===== src/rtl/ex_hazard_ctrl_pkg.sv =====
// Shared encodings for the execute-stage hazard controller: forwarding selects,
// controller FSM states and the default register-address width.
package ex_hazard_ctrl_pkg;

  localparam int unsigned REG_W = 3;

  typedef enum logic [1:0] {
    FWD_RF    = 2'b00,
    FWD_EXMEM = 2'b01,
    FWD_MEMWB = 2'b10
  } fwdSelE;

  typedef enum logic [1:0] {
    RUN   = 2'b00,
    STALL = 2'b01,
    HALT  = 2'b10
  } ctrlStateE;

endpackage


===== src/rtl/hazard_slot.sv =====
// One shadow slot tracking the destination of the instruction in a pipeline stage.
// A bubble loads an empty slot, which can never match a source register.
module hazard_slot #(
  parameter int unsigned REG_W = ex_hazard_ctrl_pkg::REG_W
) (
  input  logic             clk,
  input  logic             rst,
  input  logic             bubble,
  input  logic             dValid,
  input  logic             dWrEn,
  input  logic [REG_W-1:0] dWrReg,
  input  logic             dIsLoad,
  output logic             qValid,
  output logic             qWrEn,
  output logic [REG_W-1:0] qWrReg,
  output logic             qIsLoad
);

  always_ff @(posedge clk or negedge rst) begin
    if (!rst) begin
      qValid  <= 1'b0;
      qWrEn   <= 1'b0;
      qWrReg  <= '0;
      qIsLoad <= 1'b0;
    end else if (bubble) begin
      qValid  <= 1'b0;
      qWrEn   <= 1'b0;
      qWrReg  <= '0;
      qIsLoad <= 1'b0;
    end else begin
      qValid  <= dValid;
      qWrEn   <= dWrEn;
      qWrReg  <= dWrReg;
      qIsLoad <= dIsLoad;
    end
  end

endmodule


===== src/rtl/ex_hazard_ctrl.sv =====
// Execute-stage hazard controller: registered operand forwarding selects, load-use
// stall/bubble, branch flush, sticky halt on execute error, saturating event counters.
module ex_hazard_ctrl #(
  parameter int unsigned REG_W = ex_hazard_ctrl_pkg::REG_W,
  parameter int unsigned CNT_W = 16
) (
  input  logic             clk,
  input  logic             rst,
  input  logic             id_valid,
  input  logic             id_rs_use,
  input  logic [REG_W-1:0] id_rs,
  input  logic             id_rt_use,
  input  logic [REG_W-1:0] id_rt,
  input  logic             id_wr_en,
  input  logic [REG_W-1:0] id_wr_reg,
  input  logic             id_is_load,
  input  logic             ex_br_taken,
  input  logic             ex_err,
  output logic             stall_if_id,
  output logic             bubble_ex,
  output logic             flush_if_id,
  output logic [1:0]       fwd_a_sel,
  output logic [1:0]       fwd_b_sel,
  output logic             halted,
  output logic [CNT_W-1:0] stall_cnt,
  output logic [CNT_W-1:0] flush_cnt
);

  import ex_hazard_ctrl_pkg::*;

  logic             exValid, exWrEn, exIsLoad;
  logic [REG_W-1:0] exWrReg;
  logic             memValid, memWrEn, memIsLoad;
  logic [REG_W-1:0] memWrReg;
  logic             wbValid, wbWrEn, wbIsLoad;
  logic [REG_W-1:0] wbWrReg;

  hazard_slot #(.REG_W(REG_W)) uExSlot (
    .clk(clk), .rst(rst), .bubble(bubble_ex),
    .dValid(id_valid), .dWrEn(id_wr_en), .dWrReg(id_wr_reg), .dIsLoad(id_is_load),
    .qValid(exValid), .qWrEn(exWrEn), .qWrReg(exWrReg), .qIsLoad(exIsLoad)
  );

  hazard_slot #(.REG_W(REG_W)) uMemSlot (
    .clk(clk), .rst(rst), .bubble(1'b0),
    .dValid(exValid), .dWrEn(exWrEn), .dWrReg(exWrReg), .dIsLoad(exIsLoad),
    .qValid(memValid), .qWrEn(memWrEn), .qWrReg(memWrReg), .qIsLoad(memIsLoad)
  );

  hazard_slot #(.REG_W(REG_W)) uWbSlot (
    .clk(clk), .rst(rst), .bubble(1'b0),
    .dValid(memValid), .dWrEn(memWrEn), .dWrReg(memWrReg), .dIsLoad(memIsLoad),
    .qValid(wbValid), .qWrEn(wbWrEn), .qWrReg(wbWrReg), .qIsLoad(wbIsLoad)
  );

  // WB results reach EX through the register file, so the WB slot only drains.
  logic unusedSlotBits;
  assign unusedSlotBits = ^{memIsLoad, wbValid, wbWrEn, wbWrReg, wbIsLoad};

  logic exHitA, exHitB, memHitA, memHitB, loadUse;
  assign exHitA  = exValid  & exWrEn  & (exWrReg  == id_rs) & id_rs_use;
  assign exHitB  = exValid  & exWrEn  & (exWrReg  == id_rt) & id_rt_use;
  assign memHitA = memValid & memWrEn & (memWrReg == id_rs) & id_rs_use;
  assign memHitB = memValid & memWrEn & (memWrReg == id_rt) & id_rt_use;
  assign loadUse = id_valid & exIsLoad & (exHitA | exHitB);

  ctrlStateE state, nextState;

  always_comb begin
    stall_if_id = 1'b0;
    bubble_ex   = 1'b0;
    flush_if_id = 1'b0;
    nextState   = state;
    if (state == HALT) begin
      stall_if_id = 1'b1;
      bubble_ex   = 1'b1;
    end else begin
      flush_if_id = ex_br_taken;
      bubble_ex   = ex_br_taken | loadUse;
      stall_if_id = loadUse & ~ex_br_taken;
    end
    if (ex_err) begin
      nextState = HALT;
    end else begin
      case (state)
        RUN:     if (loadUse && !ex_br_taken) nextState = STALL;
        STALL:   nextState = RUN;
        default: nextState = HALT;
      endcase
    end
    // Strobes are forced low for the whole reset assertion, not just after the edge.
    if (!rst) begin
      stall_if_id = 1'b0;
      bubble_ex   = 1'b0;
      flush_if_id = 1'b0;
    end
  end

  always_ff @(posedge clk or negedge rst) begin
    if (!rst) state <= RUN;
    else      state <= nextState;
  end

  assign halted = (state == HALT);

  fwdSelE fwdA, fwdB, nextFwdA, nextFwdB;

  always_comb begin
    nextFwdA = FWD_RF;
    nextFwdB = FWD_RF;
    if (!bubble_ex && id_valid) begin
      if (exHitA)       nextFwdA = FWD_EXMEM;
      else if (memHitA) nextFwdA = FWD_MEMWB;
      if (exHitB)       nextFwdB = FWD_EXMEM;
      else if (memHitB) nextFwdB = FWD_MEMWB;
    end
  end

  always_ff @(posedge clk or negedge rst) begin
    if (!rst) begin
      fwdA <= FWD_RF;
      fwdB <= FWD_RF;
    end else begin
      fwdA <= nextFwdA;
      fwdB <= nextFwdB;
    end
  end

  assign fwd_a_sel = fwdA;
  assign fwd_b_sel = fwdB;

  always_ff @(posedge clk or negedge rst) begin
    if (!rst) begin
      stall_cnt <= '0;
      flush_cnt <= '0;
    end else if (state != HALT) begin
      if (stall_if_id && stall_cnt != '1) stall_cnt <= stall_cnt + CNT_W'(1);
      if (flush_if_id && flush_cnt != '1) flush_cnt <= flush_cnt + CNT_W'(1);
    end
  end

endmodule

===== config.mk =====
export PLATFORM = ihp-sg13g2
export DESIGN_NAME = ex_hazard_ctrl
export DESIGN_NICKNAME = d
export VERILOG_FILES = /design/src/rtl/ex_hazard_ctrl_pkg.sv /design/src/rtl/hazard_slot.sv /design/src/rtl/ex_hazard_ctrl.sv
export SDC_FILE = /design/constraint.sdc
export NUM_CORES = 1
export LEC_CHECK = 0
export ABC_AREA = 1
export BUFFER_PORTS_ARGS = -buffer_cell sg13g2_buf_1
export CAP_MARGIN = 20
export CORE_AREA = 18 18 112 115
export CTS_BUF_LIST = sg13g2_buf_8 sg13g2_buf_16
export CTS_CLUSTER_DIAMETER = 100
export DETAILED_ROUTE_END_ITERATION = 10
export DIE_AREA = 0 0 130 133
export GPL_TIMING_DRIVEN = 0
export PLACE_DENSITY = 0.91
export SLEW_MARGIN = 40
export SYNTH_ARGS = -nofsm -noshare
export SYNTH_HDL_FRONTEND = slang
export SYNTH_SLANG_ARGS = --single-unit

===== constraint.sdc =====
create_clock -name clk -period 2.7 [get_ports clk]
set_input_delay 0.135 -clock clk [delete_from_list [all_inputs] [get_ports clk]]
set_output_delay 0.135 -clock clk [all_outputs]
set_load 0.02 [all_outputs]

# Yosys cells after proc, flatten, opt, wreduce, memory -nomap -nowiden
# Index checks and enable logic that the tools add are counted.
# word_totals
mem_bits_rw,0
word_cells,68
output_inout_bits,40
latchBits,0
reg_bits,49
mem_bits_ro,0
n_memories,0
inputBits,18
# op_classes
n_mux,19
shifts,0
multipliers,0
bitwise_logic,16
reduce_logical,9
eq_ne,10
div,0
magnitude_cmp,0
add_sub_neg,2
# op_table
op,count
"16-bit by 1-bit adder with 16-bit output, second input constant",2
"16-bit inequality test, second input constant",2
2-bit 2-to-1 mux,8
1-bit bitwise AND,13
3-bit equality test,4
1-bit 2-to-1 mux,9
1-bit logical AND,4
2-bit case mux with 2 select lines,1
2-bit AND reduction,2
3-bit 2-to-1 mux,1
"3-bit inequality test, second input constant",1
"2-bit by 1-bit equality test with 1-bit output, second input constant",1
"2-bit equality test, second input constant",1
1-bit zero test,2
2-bit zero test,1
"2-bit inequality test, second input constant",1
1-bit bitwise OR,2
1-bit NOT,1

# Logic depth before layout (Yosys ltp)
# Gate-level depths: netlist of the first run.
# depth
ltp_word,11
depth_mapped,15
depth_no_buf,14

# Modules after synthesis
# Synthesis of the first run repeated with hierarchy kept, for this count alone.
# hier_totals
cells_unflattened,314
area_unflattened_um2,4810.0
# modules_own_cells
module,cells_each,seq_area_each_um2,n_inst,area_each_um2
ex_hazard_ctrl,278,1861.6,1,4026.2
hazard_slot,18,293.9,2,391.9

# Worst setup path after synthesis of the first run
# No wires, ideal clock.
# synth_path
path_kind,register -> register
startpoint,register flush_cnt[1]
endpoint,register flush_cnt[11]
synth_period_minus_slack_ps,1762
n_path_buf,1
arrival_ps,1642
path_slack_ps,938
setup_time_ps,120
path_stages_with_launch,16
required_time_ps,2580
path_cell_list,dfrbpq_1 nand2_1 nor2b_2 nand2_2 nor2b_2 nand2_1 nor2b_2 nand2_2 nor2b_2 nand4_1 nor2b_2 nand3_1 nand2_2 buf_4 nand2_2 nand2_2
# synth_via
elab_chain_cells,3
word_cells_on_any_way,4
cone_classes,1 x add/sub; 1 x eq/ne; 2 x reduce/logical
# synth_lines
element,line,text
from (decl),ex_hazard_ctrl.sv:26,output logic [CNT_W-1:0] flush_cnt
from (signal assigned),ex_hazard_ctrl.sv:138,if (flush_if_id && flush_cnt != '1) flush_cnt <= flush_cnt + CNT_W'(1);
branches (longest 3 deep; another with 16-bit by 1-bit adder with 16-bit output),n/a,
# Several ways; the timed one is not identified.
# A chain may end at the register's enable or synchronous reset.

# Worst setup path in the final report of the first run
# layout_path
startpoint,register stall_cnt[0]
endpoint,register stall_cnt[8]
# layout_via
elab_chain_cells,3
word_cells_on_any_way,4
cone_classes,1 x add/sub; 1 x eq/ne; 2 x reduce/logical
# layout_lines
element,line,text
from (decl),ex_hazard_ctrl.sv:25,"output logic [CNT_W-1:0] stall_cnt,"
from (signal assigned),ex_hazard_ctrl.sv:137,if (stall_if_id && stall_cnt != '1) stall_cnt <= stall_cnt + CNT_W'(1);
branches (longest 3 deep; another with 16-bit by 1-bit adder with 16-bit output),n/a,
# Several ways; the timed one is not identified.

==> metrics.md, run 1 <==
| Metric | Value |
|---|---|
| Status | `complete, no violations` |
| Max Fanout on Critical Path | `8` |
| Top layer in use | `Metal4` |
| RSZ-0062 raised after global routing | `false` |
| Synth area leaders | `dfrbpq_1 (51%), nand2_2 (10%), nand3_1 (7.6%)` |
| Max-fanout violation count | `0` |
| I/O pin total | `58` |
| Post-Layout Cell Count | `361` |
| Clock Pin Slew Worst Setup and Hold Paths | `0.03 ns` |
| Clock Skew | `0.00325 ns` |
| CP endpoint kind | `flip-flop` |
| TAP cells | `0` |
| Type of the most critical hold path | `input port to flip-flop` |
| Min Tclk post-route | `2.21 ns` |
| Number of fill cells in the layout | `448` |
| CTS buffer count | `9` |
| Synth Instances | `273` |
| Hold Crit Depth | `2` |
| Routed wl Metal4 | `91 um` |
| Core area | `8850 sq um` |
| Hold path start | `id_wr_reg[2]` |
| R2r setup slk | `0.49 ns` |
| Area of the multi-input gates | `2060 sq um` |
| Final setup fails | `0` |
| Port bufs | `57` |
| R2r startpoint | `stall_cnt[0]$_DFFE_PN0P_` |
| First-pass GRT wire length | `12700 um` |
| Share of cells above drive strength 1 | `0.199` |
| Max-cap violations | `0` |
| Relative slew slack | `0.877` |
| Drt pass-1 iters | `4` |
| Top-area cell type share of the netlist area | `0.514` |
| Warnings, synthesis | `1` |
| DRC | `0` |
| Final GP Congestion | `0.506` |
| GRT overflow | `0` |
| Data required, critical path | `2.75 ns` |
| FF-to-FF End | `stall_cnt[8]$_DFFE_PN0P_` |
| Clk Latency, worst-skew pair | `0.17 ns` |
| Actual slew at the worst max-slew pin | `0.308 ns` |
| H-tree Lvls | `3` |
| Netlist Area Pre-Place | `4670 sq um` |
| Reg2Reg Depth | `13` |
| Die area | `17300 sq um` |
| Crit-path max cell delay | `0.25 ns` |
| Post-DP HPWL | `6360 um` |
| Metal3 routed WL | `3360 um` |
| Final period util | `0.819` |
| Crit path kind | `flip-flop to flip-flop` |
| Worst Hold Path EP | `uExSlot.qWrReg[2]$_DFF_PN0_` |
| Yosys reg bits | `49` |
| Max Freq | `452 MHz` |
| Setup_tns | `0 ns` |
| DR WL/cell | `22.0 um` |
| Setup crit start kind | `flip-flop` |
| Detailed-route via count | `1949` |
| Core Rows | `25` |
| Antenna-violating nets left | `0` |
| Final WL | `7940 um` |
| VDD IR max | `0.00226 V` |
| Sequential share of the synthesized area | `0.514` |
| Effective utilization at floorplan | `0.528` |
| Setup Fix Bufs, Post-CTS | `0` |
| Syn-to-layout area delta | `16.6%` |
| Post_cts resized | `0` |
| Width of the chip | `130 um` |
| Vias per inst | `5.40` |
| CTS tree | `built` |
| Largest net degree at the start of global routing | `9` |
| Clk sinks | `49` |
| CP max-delay cell | `nand4_1` |
| Static Leak | `0.244 uW` |
| Iteration-0 DRC Markers | `93` |
| # hold bufs at CTS | `0` |
| Critical path cell sequence | `nand2_2 -> nor3_2 -> nand4_1 -> nor3_2 -> nand4_1 -> nor3_2 -> nand3_1 -> buf_4 -> nand2_2 -> buf_8 -> buf_1 -> nand2_2 -> nand2_2` |
| Max Root-Sink Buffers | `2` |
| Pins Over Slew Limit | `0` |
| Antenna violations before repair | `0` |
| Ys flop type | `dfrbpq_1` |
| Mapped Nets | `291` |
| Diodes inserted | `0` |
| Area leader, netlist | `dfrbpq_1` |
| PD cells | `268 nW/um^2` |
| WP data arrival | `2.26 ns` |
| Sequential standard cell area | `2400 sq um` |
| Total track usage | `0.0656` |
| Cell mode on critical path | `nand2_2` |
| Inst Count DP | `345` |
| Yosys cell types | `23` |
| Wire length on Metal2 | `4480 um` |
| Chip Height | `133 um` |
| Via count of the first global-routing pass | `2012` |
| Syn Area/Cell | `17.1 sq um` |
| Final Hold Fails | `0` |
| Total Nets Final | `374` |
| CTS Root Cell | `buf_8` |
## logic make-up (layout without fill, tap and decap cells)
group,Yosys count,after routing,share of synthesized area
buffers and inverters,26,114,0.0447
AOI/OAI and AO/OA,9,9,0.0175
xor gates and xnor gates,31,31,0.0964
and+or+nand+nor,158,158,0.327
DFF,49,49,0.514
## metal layers
metal,track usage,up-vias
Metal5,0,-
Metal4,0,0
Metal3,0.0976,21
Metal2,0.176,839
Metal1,-,1089
## how the worst max path moves through the flow
stage	to	cells past startpoint	slack [ns]	startpoint
floorplan	flush_cnt[11]$_DFFE_PN0P_	15	0.94	flush_cnt[1]$_DFFE_PN0P_
global placement	stall_cnt[10]$_DFFE_PN0P_	6	0.36	rst
detailed placement	flush_cnt[8]$_DFFE_PN0P_	16	0.51	flush_cnt[1]$_DFFE_PN0P_
CTS	flush_cnt[8]$_DFFE_PN0P_	16	0.49	flush_cnt[1]$_DFFE_PN0P_
global route	stall_cnt[8]$_DFFE_PN0P_	13	0.25	stall_cnt[0]$_DFFE_PN0P_
finish	stall_cnt[8]$_DFFE_PN0P_	13	0.49	stall_cnt[0]$_DFFE_PN0P_
## critical path: cells and delay by family, from the launching register on
kind / cells / cell delay (ns)
DFF: 1 / 0.23
and+or+nand+nor: 10 / 1.44
buffers and inverters: 3 / 0.43
## state kept, by name, indices dropped and copies added, names as in the netlist
name             flops
state                2
fwd_a_sel            2
stall_cnt           16
uExSlot.qWrReg       3
flush_cnt           16
uMemSlot.qValid      1
uMemSlot.qWrReg      3
uMemSlot.qWrEn       1
fwd_b_sel            2
uExSlot.qIsLoad      1
uExSlot.qValid       1
uExSlot.qWrEn        1
## placed cells by master (no fill, tap or decap)
cell	n
nor2b_2	5
xor2_1	12
buf_1	73
nand2_1	24
nor3_1	5
nor2_1	10
nand2b_1	2
nor3_2	5
xnor2_1	19
nand3b_1	1
nand2_2	45
nor2b_1	16
buf_8	10
nand4_1	4
a21oi_1	6
inv_2	1
o21ai_1	3
and4_1	1
nor2_2	1
inv_1	25
nand3_1	39
buf_4	5
dfrbpq_1	49
## where the power goes
group          total [uW]  switching [uW]  internal (uW)
logic                38.8            23.2           15.6
clock network         432             179            253
registers             988            4.43            984
## layout make-up
| class | instances | area share |
|---|---|---|
| buffer | 7 | 0.0190 |
| timing repair buffer | 72 | 0.0961 |
| sequential | 49 | 0.441 |
| clock inverter | 7 | 0.00700 |
| inverter | 19 | 0.0193 |
| multi-input combinational | 198 | 0.378 |
| clock buffer | 9 | 0.0390 |
## through the flow
stage	area, sq um	hold slack [ns]	util	setup WS [ns]	total power [uW]
2_1_floorplan	4670	0.203	-	0.938	1010
3_3_place_gp	5080	0.218	0.574	0.358	1030
3_5_place_dp	5190	0.221	0.587	0.512	1040
4_1_cts	5440	0.0969	0.615	0.488	1470
5_1_grt	5440	0.0901	0.615	0.247	1500
6_report	5440	0.106	0.615	0.488	1460
## Yosys cell counts, types with 2 or more instances
master,number
o21ai_1,3
nor3_1,5
nor3_2,5
dfrbpq_1,49
nand3_1,39
nand4_1,4
nand2_2,45
xnor2_1,19
nor2_1,10
nor2b_2,5
nand2_1,24
xor2_1,12
a21oi_1,6
buf_4,5
nor2b_1,16
nand2b_1,2
inv_1,18
(Power assumes the default switching activity.)
==> run 2: changes to the inputs <==
--- a/config.mk
+++ b/config.mk
@@ -5,16 +5,16 @@
 export SDC_FILE = /design/constraint.sdc
 export NUM_CORES = 1
 export LEC_CHECK = 0
-export ABC_AREA = 1
+export ABC_AREA = 0
 export BUFFER_PORTS_ARGS = -buffer_cell sg13g2_buf_1
 export CAP_MARGIN = 20
-export CORE_AREA = 18 18 112 115
+export CORE_AREA = 18 18 107 110
 export CTS_BUF_LIST = sg13g2_buf_8 sg13g2_buf_16
 export CTS_CLUSTER_DIAMETER = 100
 export DETAILED_ROUTE_END_ITERATION = 10
-export DIE_AREA = 0 0 130 133
+export DIE_AREA = 0 0 125 128
 export GPL_TIMING_DRIVEN = 0
-export PLACE_DENSITY = 0.91
+export PLACE_DENSITY = 0.92
 export SLEW_MARGIN = 40
 export SYNTH_ARGS = -nofsm -noshare
 export SYNTH_HDL_FRONTEND = slang
==> constraint.sdc (replaced) <==
create_clock -name clk -period 2.04 [get_ports clk]
set_input_delay 0.102 -clock clk [delete_from_list [all_inputs] [get_ports clk]]
set_output_delay 0.102 -clock clk [all_outputs]
set_load 0.02 [all_outputs]
==> run 2 against run 1 <==
Net effect:
- core utilization fell by 0.83 points
- clock-buffer cell count did not move
- wire length fell by 7.5%
- cell area fell by 11%
- worst hold slack got worse by 0.035 ns
- register-to-register slack improved by 0.07 ns
- sequential power rose by 33%
- largest cell class unchanged
- clock skew fell by 0.0013 ns
- die area fell by 7.5%
- first-iteration DRC count rose by 15%
- via count fell by 8.5%
- clock power rose by 32%
- largest power group unchanged
==> metrics.md, run 2 <==
| Metric | Value |
|---|---|
| Status | `complete, no violations` |
| Via count of the first global-routing pass | `1804 (-10%)` |
| WP data arrival | `1.53 ns (-0.73 ns)` |
| Drt pass-1 iters | `4 (unchanged)` |
| Final GP Congestion | `0.492 (-2.6%)` |
| Final Power | `1940 uW (+33%)` |
| Mapped Nets | `227 (-22%)` |
| Min Tclk post-route | `1.63 ns` |
| Worst Hold Margin | `0.0713 ns (-0.0348 ns)` |
| Complex-gate fraction of the synthesized area | `0.0318 (+0.0143)` |
| R2r startpoint | `uExSlot.qWrReg[1]$_DFF_PN0_` |
| CTS tree | `built` |
| Top flop regs | `flush_cnt x16, stall_cnt x16` |
| Area of the multi-input gates | `1620 sq um (-21%)` |
| Yosys cell types | `27 (+17%)` |
| Clock Skew | `0.00198 ns (-0.00126 ns)` |
| Mux contribution to synthesized area | `0.00442 (+0.00442)` |
| CTS Root Cell | `buf_8` |
| Type of the most critical hold path | `input port to flip-flop` |
| Antenna violations before repair | `0 (unchanged)` |
| Area leader, netlist | `dfrbpq_1` |
| Max-cap violations | `0 (unchanged)` |
| Sequential share of the synthesized area | `0.584 (+0.0697)` |
| Crit-path max cell delay | `0.23 ns (-0.02 ns)` |
| Core Rows | `24 (-4.0%)` |
| CTS buffer count | `9 (unchanged)` |
| Syn Area/Cell | `19.7 sq um (+15%)` |
| Largest family of logic cells by synthesized area | `simple AND/OR/NAND/NOR gates` |
| Post_cts resized | `0 (unchanged)` |
| # hold bufs at CTS | `0 (unchanged)` |
| Top-area cell type share of the netlist area | `0.584 (+0.0697)` |
| Total Nets Final | `307 (-18%)` |
| VDD IR max | `0.00262 V (+16%)` |
| Detailed-route via count | `1783 (-8.5%)` |
| Actual slew at the worst max-slew pin | `0.361 ns (+0.0532 ns)` |
| Antenna-violating nets left | `0 (unchanged)` |
| Diodes inserted | `0 (unchanged)` |
| Clk sinks | `49 (unchanged)` |
| Yosys reg bits | `49 (unchanged)` |
| Max Fanout on Critical Path | `8 (unchanged)` |
| Post-DP HPWL | `5840 um (-8.1%)` |
| Critical path cell sequence | `xnor2_1 -> nand4_1 -> nand2_1 -> and3_2 -> buf_2 -> buf_1 -> or2_1 -> buf_1` |
| Core area | `8010 sq um (-9.4%)` |
| Commonest non-fill, non-tap cell in the layout | `buf_1` |
| Warnings, synthesis | `1 (unchanged)` |
| Setup_tns | `0 ns (unchanged)` |
| Max-fanout violation count | `0 (unchanged)` |
| RSZ-0062 raised after global routing | `false` |
| PD cells | `400 nW/um^2 (+49%)` |
| Pins Over Slew Limit | `0 (unchanged)` |
| Total track usage | `0.0679 (+0.00236)` |
| First-pass GRT wire length | `11800 um (-6.8%)` |
| Synth Instances | `209 (-23%)` |
| Effective utilization at floorplan | `0.513 (-0.0147)` |
| Simple-gate portion of the synthesized area | `0.238 (-0.0895)` |
| Setup crit start kind | `flip-flop` |
| DRC | `0 (unchanged)` |
| Die area | `16000 sq um (-7.5%)` |
| Static Leak | `0.221 uW (-9.5%)` |
| Reg2Reg Depth | `7 (-6)` |
| Final setup fails | `0 (unchanged)` |
| Clock Pin Slew Worst Setup and Hold Paths | `0.03 ns (about the same)` |
| Chip Height | `128 um (-3.8%)` |
| Xor/xnor cell area share of the yosys netlist | `0.120 (+0.0237)` |
| Synth area leaders | `dfrbpq_1 (58%), xnor2_1 (9.5%), nand4_1 (5.0%)` |
| Setup Fix Bufs, Post-CTS | `0 (unchanged)` |
| Syn-to-layout area delta | `18.3%` |
| Crit path kind | `flip-flop to primary output` |
| DR WL/cell | `25.0 um (+14%)` |
| Max Root-Sink Buffers | `2 (unchanged)` |
| Final WL | `7340 um (-7.5%)` |
| Inst Count DP | `278 (-19%)` |
| Core Util, Final | `0.607 (-0.00832)` |
| Cell mode on critical path | `buf_1` |
| TAP cells | `0 (unchanged)` |
| CP endpoint kind | `primary output` |
| Ys flop type | `dfrbpq_1` |
| Max Freq | `612 MHz` |
| Largest net degree at the start of global routing | `9 (unchanged)` |
| Iteration-0 DRC Markers | `107 (+15%)` |
| FF-to-FF End | `stall_cnt[8]$_DFFE_PN0P_` |
| Number of fill cells in the layout | `406 (-9.4%)` |
| R2r setup slk | `0.56 ns (+0.07 ns)` |
| Count leader, synth | `dfrbpq_1` |
| Post-Layout Cell Count | `294 (-19%)` |
| Commonest non-fill, non-tap cells in the layout | `buf_1 (69), dfrbpq_1 (49), xnor2_1 (27)` |
| I/O pin total | `58 (unchanged)` |
| Sequential standard cell area | `2400 sq um (unchanged)` |
| Final period util | `0.801` |
| Synth cell count leaders | `dfrbpq_1 (49), xnor2_1 (27), nand4_1 (19)` |
| Clk Latency, worst-skew pair | `0.17 ns (about the same)` |
| CP max-delay cell | `nand4_1` |
| Port bufs | `57 (unchanged)` |
| H-tree Lvls | `3 (unchanged)` |
| Crit path to | `bubble_ex` |
| Vias per inst | `6.06 (+12%)` |
| Data required, critical path | `1.94 ns (-0.81 ns)` |
| Netlist Area Pre-Place | `4110 sq um (-12%)` |
| Critical Path Start | `uExSlot.qWrReg[1]$_DFF_PN0_` |
| Width of the chip | `125 um (-3.8%)` |
| Share of cells above drive strength 1 | `0.0510 (-0.148)` |
| Final Hold Fails | `0 (unchanged)` |
| Relative slew slack | `0.856 (-0.0212)` |
| GRT overflow | `0 (unchanged)` |
## run 2: layout make-up
class                      instances  share of cell area
buffer                             2             0.00373
clock buffer                       9              0.0437
clock inverter                     7             0.00784
inverter                          13              0.0149
multi-input combinational        145               0.333
sequential                        49               0.494
timing repair buffer              69               0.103
## run 2: per-stage QoR
stage	area (sq um)	setup slack, ns
2_1_floorplan	4110	0.781
3_3_place_gp	4520	-0.290
3_5_place_dp	4610	0.446
5_1_grt	4860	0.283
6_report	4860	0.407
4_1_cts	4860	0.411
## run 2: worst max-delay path: cells and delay by family (launching register included)
| family | cells | cell delay (ns) |
|---|---|---|
| and+or+nand+nor | 4 | 0.65 |
| xor gates and xnor gates | 1 | 0.14 |
| DFF | 1 | 0.21 |
| buffers and inverters | 3 | 0.36 |
## run 2: worst min-delay path by stage
stage | from | to | slack (ns) | cells after the start
5_1_grt | id_is_load | uExSlot.qIsLoad$_DFF_PN0_ | 0.06 | 3
2_1_floorplan | id_is_load | uExSlot.qIsLoad$_DFF_PN0_ | 0.19 | 2
3_3_place_gp | uExSlot.qValid$_DFF_PN0_ | uMemSlot.qValid$_DFF_PN0_ | 0.21 | 0
3_5_place_dp | uExSlot.qWrEn$_DFF_PN0_ | uMemSlot.qWrEn$_DFF_PN0_ | 0.21 | 0
6_report | id_wr_en | uExSlot.qWrEn$_DFF_PN0_ | 0.07 | 3
4_1_cts | id_wr_en | uExSlot.qWrEn$_DFF_PN0_ | 0.06 | 3
## run 2: per-layer routing
metal / up-vias / share of wire / wire length (um) / global-route usage
Metal5: - / 0.00027 / 2 / 0
Metal4: 2 / 0.027 / 196 / 0
Metal3: 36 / 0.44 / 3230 / 0.101
Metal2: 794 / 0.53 / 3910 / 0.182
Metal1: 951 / - / - / -
## run 2: where the power goes
group          internal [uW]  total [uW]  switching, uW
logic                   22.0        58.3           36.3
registers               1310        1310           8.04
clock network            335         572            237
## run 2: cells by family (layout without fill, tap and decap cells)
group	after synthesis	in the layout
xor+xnor	34	34
buf+inv	15	100
mux	1	1
compound gates	13	13
flops	49	49
simple gates	97	97
==> run 3: changes to the inputs <==
--- a/config.mk
+++ b/config.mk
@@ -8,13 +8,13 @@
 export ABC_AREA = 0
 export BUFFER_PORTS_ARGS = -buffer_cell sg13g2_buf_1
 export CAP_MARGIN = 20
-export CORE_AREA = 18 18 107 110
+export CORE_AREA = 18 18 112 115
 export CTS_BUF_LIST = sg13g2_buf_8 sg13g2_buf_16
 export CTS_CLUSTER_DIAMETER = 100
 export DETAILED_ROUTE_END_ITERATION = 10
-export DIE_AREA = 0 0 125 128
+export DIE_AREA = 0 0 130 133
 export GPL_TIMING_DRIVEN = 0
-export PLACE_DENSITY = 0.92
+export PLACE_DENSITY = 0.87
 export SLEW_MARGIN = 40
 export SYNTH_ARGS = -nofsm -noshare
 export SYNTH_HDL_FRONTEND = slang
==> constraint.sdc (replaced) <==
create_clock -name clk -period 1.4 [get_ports clk]
set_input_delay 0.07 -clock clk [delete_from_list [all_inputs] [get_ports clk]]
set_output_delay 0.07 -clock clk [all_outputs]
set_load 0.02 [all_outputs]
==> run 3 against run 2 <==
Net effect:
- sequential power is 47% higher
- largest power group unchanged
- sequential share of layout area decreased by 1.1 points
- non-clock buffer count rose by 9
- core utilization decreased by 4.3 points
- combinational power up 52%
- clock-buffer cell count unchanged
- largest cell class unchanged
- clock power is 48% higher
- clock skew up 0.00059 ns
- first-iteration DRC count shrank 0.93%
- wire length grew 3.5%
- die area grew 8.1%
- global-route usage down 0.67 points
- critical endpoint is now stall_cnt[8]$_DFFE_PN0P_
==> metrics.md, run 3 (synthesized netlist as in run 2, its figures left out) <==
| Metric | Value |
|---|---|
| Max-cap violations | `0 (unchanged)` |
| TAP cells | `0 (unchanged)` |
| Crit path kind | `flip-flop to flip-flop` |
| Core area | `8850 sq um (+10%)` |
| Wire length on Metal2 | `4000 um (+2.2%)` |
| Final WL | `7600 um (+3.5%)` |
| Type of the most critical hold path | `input port to flip-flop` |
| Port bufs | `57 (unchanged)` |
| R2r startpoint | `uExSlot.qWrReg[0]$_DFF_PN0_` |
| CTS buffer count | `9 (unchanged)` |
| # hold bufs at CTS | `0 (unchanged)` |
| Largest net degree at the start of global routing | `9 (unchanged)` |
| Effective utilization at floorplan | `0.465 (-0.0483)` |
| Final period util | `0.956` |
| Relative slew slack | `0.901 (+0.0452)` |
| RSZ-0062 raised after global routing | `true` |
| Status | `complete, no violations` |
| Hold path start | `id_is_load` |
| Actual slew at the worst max-slew pin | `0.248 ns (-0.113 ns)` |
| Core Util, Final | `0.564 (-0.0428)` |
| Diodes inserted | `0 (unchanged)` |
| GRT overflow | `0 (unchanged)` |
| Pins Over Slew Limit | `0 (unchanged)` |
| Number of fill cells in the layout | `479 (+18%)` |
| Commonest non-fill, non-tap cells in the layout | `buf_1 (71), dfrbpq_1 (46), xnor2_1 (27)` |
| CTS Root Cell | `buf_8` |
| Top flop regs | `flush_cnt x16, stall_cnt x16` |
| DR WL/cell | `25.1 um (+0.44%)` |
| Metal3 routed WL | `3420 um (+5.7%)` |
| I/O pin total | `58 (unchanged)` |
| Max-fanout violation count | `0 (unchanged)` |
| Data required, critical path | `1.45 ns (-0.49 ns)` |
| Commonest non-fill, non-tap cell in the layout | `buf_1` |
| Fin area | `4990 sq um (+2.6%)` |
| CTS tree | `built` |
| Critical Path Start | `uExSlot.qWrReg[0]$_DFF_PN0_` |
| Max Root-Sink Buffers | `2 (unchanged)` |
| Setup crit start kind | `flip-flop` |
| Via count of the first global-routing pass | `1802 (-0.11%)` |
| Antenna violations before repair | `0 (unchanged)` |
| Core Rows | `25 (+4.2%)` |
| PD cells | `571 nW/um^2 (+43%)` |
| Final WS setup | `0.0610 ns (-0.346 ns)` |
| Clk sinks | `49 (unchanged)` |
| Syn-to-layout area delta | `21.4%` |
| Post-DP HPWL | `5860 um (+0.28%)` |
| Share of cells above drive strength 1 | `0.0924 (+0.0414)` |
| H-tree Lvls | `3 (unchanged)` |
| VDD IR max | `0.00542 V (+110%)` |
| CP endpoint kind | `flip-flop` |
| Final setup fails | `0 (unchanged)` |
| Total track usage | `0.0612 (-0.00670)` |
| Width of the chip | `130 um (+4.0%)` |
| Cell Area, Placed | `4600 sq um (-0.16%)` |
| Clk Latency, worst-skew pair | `0.17 ns (about the same)` |
| Routed wl Metal4 | `186 um (-5.1%)` |
| Final Hold Fails | `0 (unchanged)` |
| Iteration-0 DRC Markers | `106 (-0.93%)` |
| First-pass GRT wire length | `11600 um (-1.6%)` |
| Chip Height | `133 um (+3.9%)` |
| Vias per inst | `5.97 (-1.6%)` |
| Antenna-violating nets left | `0 (unchanged)` |
| Drt pass-1 iters | `4 (unchanged)` |
| Area of the multi-input gates | `1630 sq um (+0.90%)` |
| Detailed-route via count | `1809 (+1.5%)` |
| Final GP Congestion | `0.509 (+3.4%)` |
| Static Leak | `0.267 uW (+21%)` |
| WP data arrival | `1.39 ns (-0.14 ns)` |
| Min Tclk post-route | `1.34 ns` |
| Max Fanout on Critical Path | `8 (unchanged)` |
| Clock Pin Slew Worst Setup and Hold Paths | `0.03 ns (about the same)` |
| Die area | `17300 sq um (+8.1%)` |
| Clock Skew | `0.00257 ns (+0.000586 ns)` |
| DRC | `0 (unchanged)` |
| Setup_tns | `0 ns (unchanged)` |
| Pre-CTS setup slack | `-0.235 ns (-0.681 ns)` |
| Max Freq | `747 MHz` |
| Sequential standard cell area | `2410 sq um (+0.23%)` |
| Total Nets Final | `316 (+2.9%)` |
run 3: final timing paths:
kind	to	slack (ns)	cells past startpoint
min	uExSlot.qIsLoad$_DFF_PN0_	0.04	3
min reg2reg	uMemSlot.qWrEn$_DFF_PN0_	0.22	0
max in group asynchronous	stall_cnt[3]$_DFFE_PN0P_	0.75	3
max	stall_cnt[8]$_DFFE_PN0P_	0.06	9
max reg2reg	stall_cnt[8]$_DFFE_PN0P_	0.06	9
min in group asynchronous	fwd_a_sel[1]$_DFF_PN0_	0.33	2
run 3: area by class of cell:
| type | count | share of cell area |
|---|---|---|
| Timing Repair Buffer | 79 | 0.124 |
| Sequential cell | 49 | 0.482 |
| Inverter | 13 | 0.0146 |
| Clock buffer | 9 | 0.0426 |
| Clock inverter | 7 | 0.00764 |
| Multi-Input combinational cell | 145 | 0.327 |
| Buffer | 1 | 0.00182 |
run 3: metrics by stage:
| step | hold WS [ns] | instances | total power, uW |
|---|---|---|---|
| detailed placement | 0.210 | 277 | 2020 |
| global placement | 0.205 | 266 | 2010 |
| finish | 0.0379 | 303 | 2850 |
| floorplan | 0.158 | 209 | 1960 |
| global route | 0.0291 | 303 | 2930 |
| CTS | 0.0311 | 296 | 2860 |
run 3: layer usage:
metal | vias up | track usage | share of wire
Metal3 | 35 | 0.0921 | 0.45
Metal2 | 814 | 0.163 | 0.53
Metal1 | 960 | - | -
Metal4 | 0 | 0 | 0.024
Metal5 | - | 0 | 0
run 3: critical path: stages, from the launching register on:
cell	delay [ns]
dfrbpq_2	0.20
xnor2_1	0.12
nand4_1	0.14
buf_2	0.12
buf_2	0.08
a221oi_1	0.13
buf_2	0.12
buf_8	0.08
nand4_1	0.11
xnor2_1	0.12
run 3: report_power, final:
group | internal, uW | switching [uW] | total, uW
sequential | 1900 | 11.9 | 1920
clock | 488 | 357 | 845
combinational | 33.4 | 54.9 | 88.4
run 3: what timing repair did:
| item | CTS | global route |
|---|---|---|
| endpoints found under the setup margin | 3 | 15 |
| pin swaps | 5 | 10 |
| setup buffers | 3 | 8 |
| resized for setup | 6 | 9 |
